`src/rtl/blink_sequencer.sv`:
```
// Blink sequencer: drives an LED through a per-mode on/off pattern
// for a set number of blinks, or continuously until aborted.
module blink_sequencer #(
  parameter int NUM_MODES = 2,
  parameter int MODE_W    = 1,
  parameter int TIMER_W   = 32,
  parameter int COUNT_W   = 4,
  parameter logic [NUM_MODES*TIMER_W-1:0] ON_TICKS =
    {32'd2400000, 32'd6000000},
  parameter logic [NUM_MODES*TIMER_W-1:0] OFF_TICKS =
    {32'd2400000, 32'd12000000},
  parameter logic [NUM_MODES*COUNT_W-1:0] BLINKS =
    {4'd5, 4'd3},
  parameter bit LED_ACTIVE_LOW = 1'b0
) (
  input  logic               hwclk,
  input  logic               rst_n,
  input  logic               start,
  input  logic [MODE_W-1:0]  mode,
  input  logic               abort,
  output logic               led,
  output logic               busy,
  output logic               done,
  output logic               aborted,
  output logic [COUNT_W-1:0] blink_idx
);

  typedef enum logic [1:0] {
    S_IDLE = 2'd0,
    S_ON   = 2'd1,
    S_OFF  = 2'd2
  } state_e;

  state_e state_q, state_d;

  logic [TIMER_W-1:0] timer_q, timer_d;
  logic [COUNT_W-1:0] idx_q, idx_d;
  logic [TIMER_W-1:0] on_q, on_d;
  logic [TIMER_W-1:0] off_q, off_d;
  logic [COUNT_W-1:0] bl_q, bl_d;
  logic               done_q, done_d;
  logic               abrt_q, abrt_d;

  logic               sel_ok;
  logic [TIMER_W-1:0] sel_on;
  logic [TIMER_W-1:0] sel_off;
  logic [COUNT_W-1:0] sel_bl;

  logic [TIMER_W-1:0] on_last;
  logic [TIMER_W-1:0] off_last;
  logic [COUNT_W-1:0] idx_inc;
  logic               on_end;
  logic               off_end;
  logic               seq_end;

  // Look up the requested mode's pattern; out-of-range modes never match.
  always_comb begin
    sel_ok  = 1'b0;
    sel_on  = '0;
    sel_off = '0;
    sel_bl  = '0;
    for (int m = 0; m < NUM_MODES; m++) begin
      if (mode == MODE_W'(m)) begin
        sel_ok  = 1'b1;
        sel_on  = ON_TICKS[m*TIMER_W +: TIMER_W];
        sel_off = OFF_TICKS[m*TIMER_W +: TIMER_W];
        sel_bl  = BLINKS[m*COUNT_W +: COUNT_W];
      end
    end
  end

  // A zero period behaves as one cycle, so the timer never wraps.
  assign on_last  = (on_q == '0) ? '0 : on_q - TIMER_W'(1);
  assign off_last = (off_q == '0) ? '0 : off_q - TIMER_W'(1);
  assign on_end   = (timer_q == on_last);
  assign off_end  = (timer_q == off_last);
  assign idx_inc  = idx_q + COUNT_W'(1);
  assign seq_end  = (bl_q != '0) && (idx_inc == bl_q);

  // Next-state, timer, blink count and pulse generation.
  always_comb begin
    state_d = state_q;
    timer_d = timer_q;
    idx_d   = idx_q;
    on_d    = on_q;
    off_d   = off_q;
    bl_d    = bl_q;
    done_d  = 1'b0;
    abrt_d  = 1'b0;
    unique case (state_q)
      S_IDLE: begin
        if (start && !abort && sel_ok) begin
          state_d = S_ON;
          timer_d = '0;
          idx_d   = '0;
          on_d    = sel_on;
          off_d   = sel_off;
          bl_d    = sel_bl;
        end
      end
      S_ON: begin
        if (abort) begin
          state_d = S_IDLE;
          timer_d = '0;
          abrt_d  = 1'b1;
        end else if (on_end) begin
          state_d = S_OFF;
          timer_d = '0;
        end else begin
          timer_d = timer_q + TIMER_W'(1);
        end
      end
      S_OFF: begin
        if (abort) begin
          state_d = S_IDLE;
          timer_d = '0;
          abrt_d  = 1'b1;
        end else if (off_end) begin
          timer_d = '0;
          idx_d   = idx_inc;
          if (seq_end) begin
            state_d = S_IDLE;
            done_d  = 1'b1;
          end else begin
            state_d = S_ON;
          end
        end else begin
          timer_d = timer_q + TIMER_W'(1);
        end
      end
      default: begin
        state_d = S_IDLE;
        timer_d = '0;
      end
    endcase
  end

  // State and datapath registers with asynchronous clear.
  always_ff @(posedge hwclk or negedge rst_n) begin
    if (!rst_n) begin
      state_q <= S_IDLE;
      timer_q <= '0;
      idx_q   <= '0;
      on_q    <= '0;
      off_q   <= '0;
      bl_q    <= '0;
      done_q  <= 1'b0;
      abrt_q  <= 1'b0;
    end else begin
      state_q <= state_d;
      timer_q <= timer_d;
      idx_q   <= idx_d;
      on_q    <= on_d;
      off_q   <= off_d;
      bl_q    <= bl_d;
      done_q  <= done_d;
      abrt_q  <= abrt_d;
    end
  end

  assign led       = (state_q == S_ON) ^ LED_ACTIVE_LOW;
  assign busy      = (state_q != S_IDLE);
  assign done      = done_q;
  assign aborted   = abrt_q;
  assign blink_idx = idx_q;

endmodule

```
`config.mk`:
```
export PLATFORM = ihp-sg13g2
export DESIGN_NAME = blink_sequencer
export DESIGN_NICKNAME = d
export VERILOG_FILES = /design/src/rtl/blink_sequencer.sv
export SDC_FILE = /design/constraint.sdc
export NUM_CORES = 1
export LEC_CHECK = 0
export BUFFER_PORTS_ARGS = -buffer_cell sg13g2_buf_4
export CORE_ASPECT_RATIO = 0.5
export CORE_UTILIZATION = 45
export CTS_CLUSTER_DIAMETER = 60
export DETAILED_ROUTE_END_ITERATION = 10
export MAX_ROUTING_LAYER = Metal4
export PLACE_DENSITY_LB_ADDON = 0.05
export SYNTH_ARGS = -nofsm -noshare
export SYNTH_HDL_FRONTEND = slang
export SYNTH_SLANG_ARGS = --single-unit
```
`constraint.sdc`:
```
create_clock -name hwclk -period 1.85 [get_ports hwclk]
set_input_delay 0.0925 -clock hwclk [delete_from_list [all_inputs] [get_ports hwclk]]
set_output_delay 0.0925 -clock hwclk [all_outputs]
set_load 0.01 [all_outputs]
```
==> results by group <==
Route
  • Routed wl Metal3: 4850 um
  • Drt first pass iters: 4
  • Wirelength per Cell: 24.6 um
  • DR DRC count: 0
  • WL final: 9200 um
  • Detailed-route vias per instance: 6.54
  • Drt initial violations: 191
  • Top layer in use: Metal4
  • Metal4 WL post-DR: 309 um
  • Via Count: 2445
  • Final ANT Viol Nets: 0
  • WL Metal2: 4040 um

Clock tree
  • Worst-Skew Late Latency: 0.17 ns
  • Total CTS buffers: 9
  • Hold buffer count at cts: 0
  • CTS tree: done
  • CTS root buffer: buf_8
  • CTS clk-pin slew, worst paths: 0.03 ns
  • CTS Sinks: 43
  • Clock Tree Buf Depth: 2
  • H-tree depth: 3

Pwr
  • Leakage power: 342 nW
  • Total Power: 2.55 mW
  • Internal power: 1.93 mW
  • Clock share of power: 0.240
  • NetSw: 0.621 mW
  • Sw Share: 0.244
  • Peak VDD IR: 6.29 mV
  • Reg power frac: 0.551
  • Cell Pwr Density: 472 nW/um^2
  • Comb pwr share: 0.209

Critical path
  • Req. time, crit path: 1.91 ns
  • Startpoint types: register
  • CP dominant cell by count: a21o_1
  • Critical Setup Path Class: reg2reg
  • Worst-path cell chain: and4_1 -> nand4_1 -> nor4_2 -> buf_1 -> nand3_1 -> a21o_1 -> a21o_1
  • Worst-path fanout max: 7
  • CP peak stage delay: 0.30 ns
  • CP endpoint kind: register
  • WP data arrival: 1.78 ns
  • Worst Setup SP: timer_q[9]$_DFFE_PN0P_
  • Slowest cell on crit path: nand4_1
  • Worst r2r src: timer_q[9]$_DFFE_PN0P_

Yosys
  • Area contributors post-synth: dfrbpq_1 43%, o21ai_1 7.8%, nand2_1 4.6%
  • Biggest area consumer among synthesized cells: dfrbpq_1
  • Yosys reg bits: 43
  • Distinct cells, synth: 30
  • Mean Syn Cell Area: 14.8 um^2
  • Syn_nets: 334
  • Sequential area share after synthesis: 0.433
  • Post-Syn Instances: 329
  • Post-Syn Area: 4860 um^2
  • Top-area cell type share of the netlist area: 0.433
  • Synth warn: 1

STA
  • Endpoints failing hold: 0
  • RSZ-0062 raised after global routing: no
  • Fin. max-slew vios: 0
  • Max-fanout violation count: 0
  • Worst Tran Pin Value: 0.383 ns
  • Final setup vio count: 0
  • Share of the clock period used by the worst path: 0.929
  • Post-Route Skew: 0.00547 ns
  • Relative slew slack: 0.847
  • Fmax: 0.582 GHz
  • Final TNS setup: 0 ns
  • Fin crit period: 1.72 ns

Floorplan
  • TAP cells: 0
  • Core area: 10500 um^2
  • Total I/O pin count: 13
  • Num rows: 19
  • Die ar.: 19700 um^2
  • Die Y: 108 um
  • Chip Width: 182 um
  • Initial Util: 0.462

Global route
  • GR Overflow Total: 0
  • Largest net degree at the start of global routing: 9
  • First-pass GRT wire length: 15000 um
  • Vias in the first global route: 2500
  • Initial antenna violation count: 0
  • GRT Overall Usage: 0.0909

Final layout
  • Total Nets Final: 376
  • # fillers: 622
  • Most common cell after layout, fill and taps aside: dfrbpq_1
  • Fraction of layout cells with a size suffix above 1: 0.0722
  • Final Cell Area: 5400 um^2
  • Commonest non-fill, non-tap cells in the layout: 43 x dfrbpq_1, 42 x o21ai_1, 33 x buf_1
  • Area growth, synth to finish: 11.1%
  • Layout Cells excl Fill: 374
  • # diodes: 0

Place
  • # port buffers: 12
  • Final HPWL DP: 7220 um
  • DP Cell Count: 360
  • Global placement routability congestion: 0.606
  • Post-DP Area: 5160 um^2

Run status
  • Status: complete, no violations

Worst hold path
  • Hold_sp: mode
  • Worst Hold Class: in2reg

Job
  • Max capacitance violation total: 0
## critical path: cells and delay by family (launching register included)
kind            cells  cell delay, ns
buf+inv             1            0.19
compound gates      2            0.25
flops               1            0.26
simple gates        4            0.89
## synthesized netlist by cell type (all sizes together)
cell,instances
or4,2
nor2,28
a21o,8
nor2b,2
xor2,9
mux2,2
and3,1
buf,16
nand4,9
nand3b,4
nand2,32
or3,3
o21ai,42
nand3,17
inv,12
a21oi,21
nor4,8
dfrbpq,43
or2,7
and2,14
nand2b,12
a221oi,5
a22oi,5
xnor2,12
and4,7
nor3,8
## area by class of cell
type	count	area (um^2)	share of cell area
timing repair buffer	47	432	0.0800
multi-input combinational	258	2560	0.473
clock buffer	9	212	0.0393
inverter	12	65.3	0.0121
sequential	43	2110	0.390
clock inverter	5	27.2	0.00504
## power by group through the flow
stage	logic (mW)	clock network (mW)	registers (mW)
6_report	0.533	0.613	1.40
5_1_grt	0.600	0.670	1.41
3_3_place_gp	0.529	0	1.41
2_1_floorplan	0.364	0	1.39
3_5_place_dp	0.530	0	1.42
4_1_cts	0.534	0.630	1.40
## registers in the layout, indices dropped and copies added, names as in the netlist
| signal | cells |
|---|---|
| blink_idx | 4 |
| off_q | 1 |
| timer_q | 32 |
| state_q | 2 |
| aborted | 1 |
| bl_q | 2 |
| done | 1 |
## metrics by stage
step | hold slack [ns] | utilization | setup slack (ns)
after CTS | 0.0712 | 0.513 | 0.108
after detailed placement | 0.261 | 0.490 | 0.127
after global routing | 0.0673 | 0.514 | 0.0000728
after global placement | 0.254 | 0.490 | 0.188
after floorplan | 0.175 | - | 0.322
final | 0.0779 | 0.514 | 0.132
## what timing repair did
action | 4_1_cts | 5_1_grt
endpoints found under the setup margin | 0 | 11
resized for setup | 0 | 2
setup buffers | 0 | 0
## path summary, 6_finish.rpt
kind	end	slack (ns)	cells after the start
max reg2reg	timer_q[29]$_DFFE_PN0P_	0.13	7
max	timer_q[29]$_DFFE_PN0P_	0.13	7
max in group asynchronous	timer_q[1]$_DFFE_PN0P_	1.22	3
min reg2reg	timer_q[25]$_DFFE_PN0P_	0.30	2
min	bl_q[1]$_DFFE_PN0P_	0.08	2
min in group asynchronous	timer_q[28]$_DFFE_PN0P_	0.12	1
## kinds of logic after synthesis
family | Yosys count | synth area share
AO/OA/AOI/OAI | 81 | 0.165
XOR/XNOR | 21 | 0.0627
buffers and inverters | 28 | 0.0414
flip-flops | 43 | 0.433
multiplexers | 2 | 0.00747
AND/OR/NAND/NOR | 154 | 0.290
## routing by layer
layer	vias to the layer above	global-route usage
Metal2	1111	0.140
Metal3	60	0.122
Metal1	1274	-
Metal4	0	0.000686
Metal5	-	-
No activity file was read; power rests on OpenSTA's default activity.
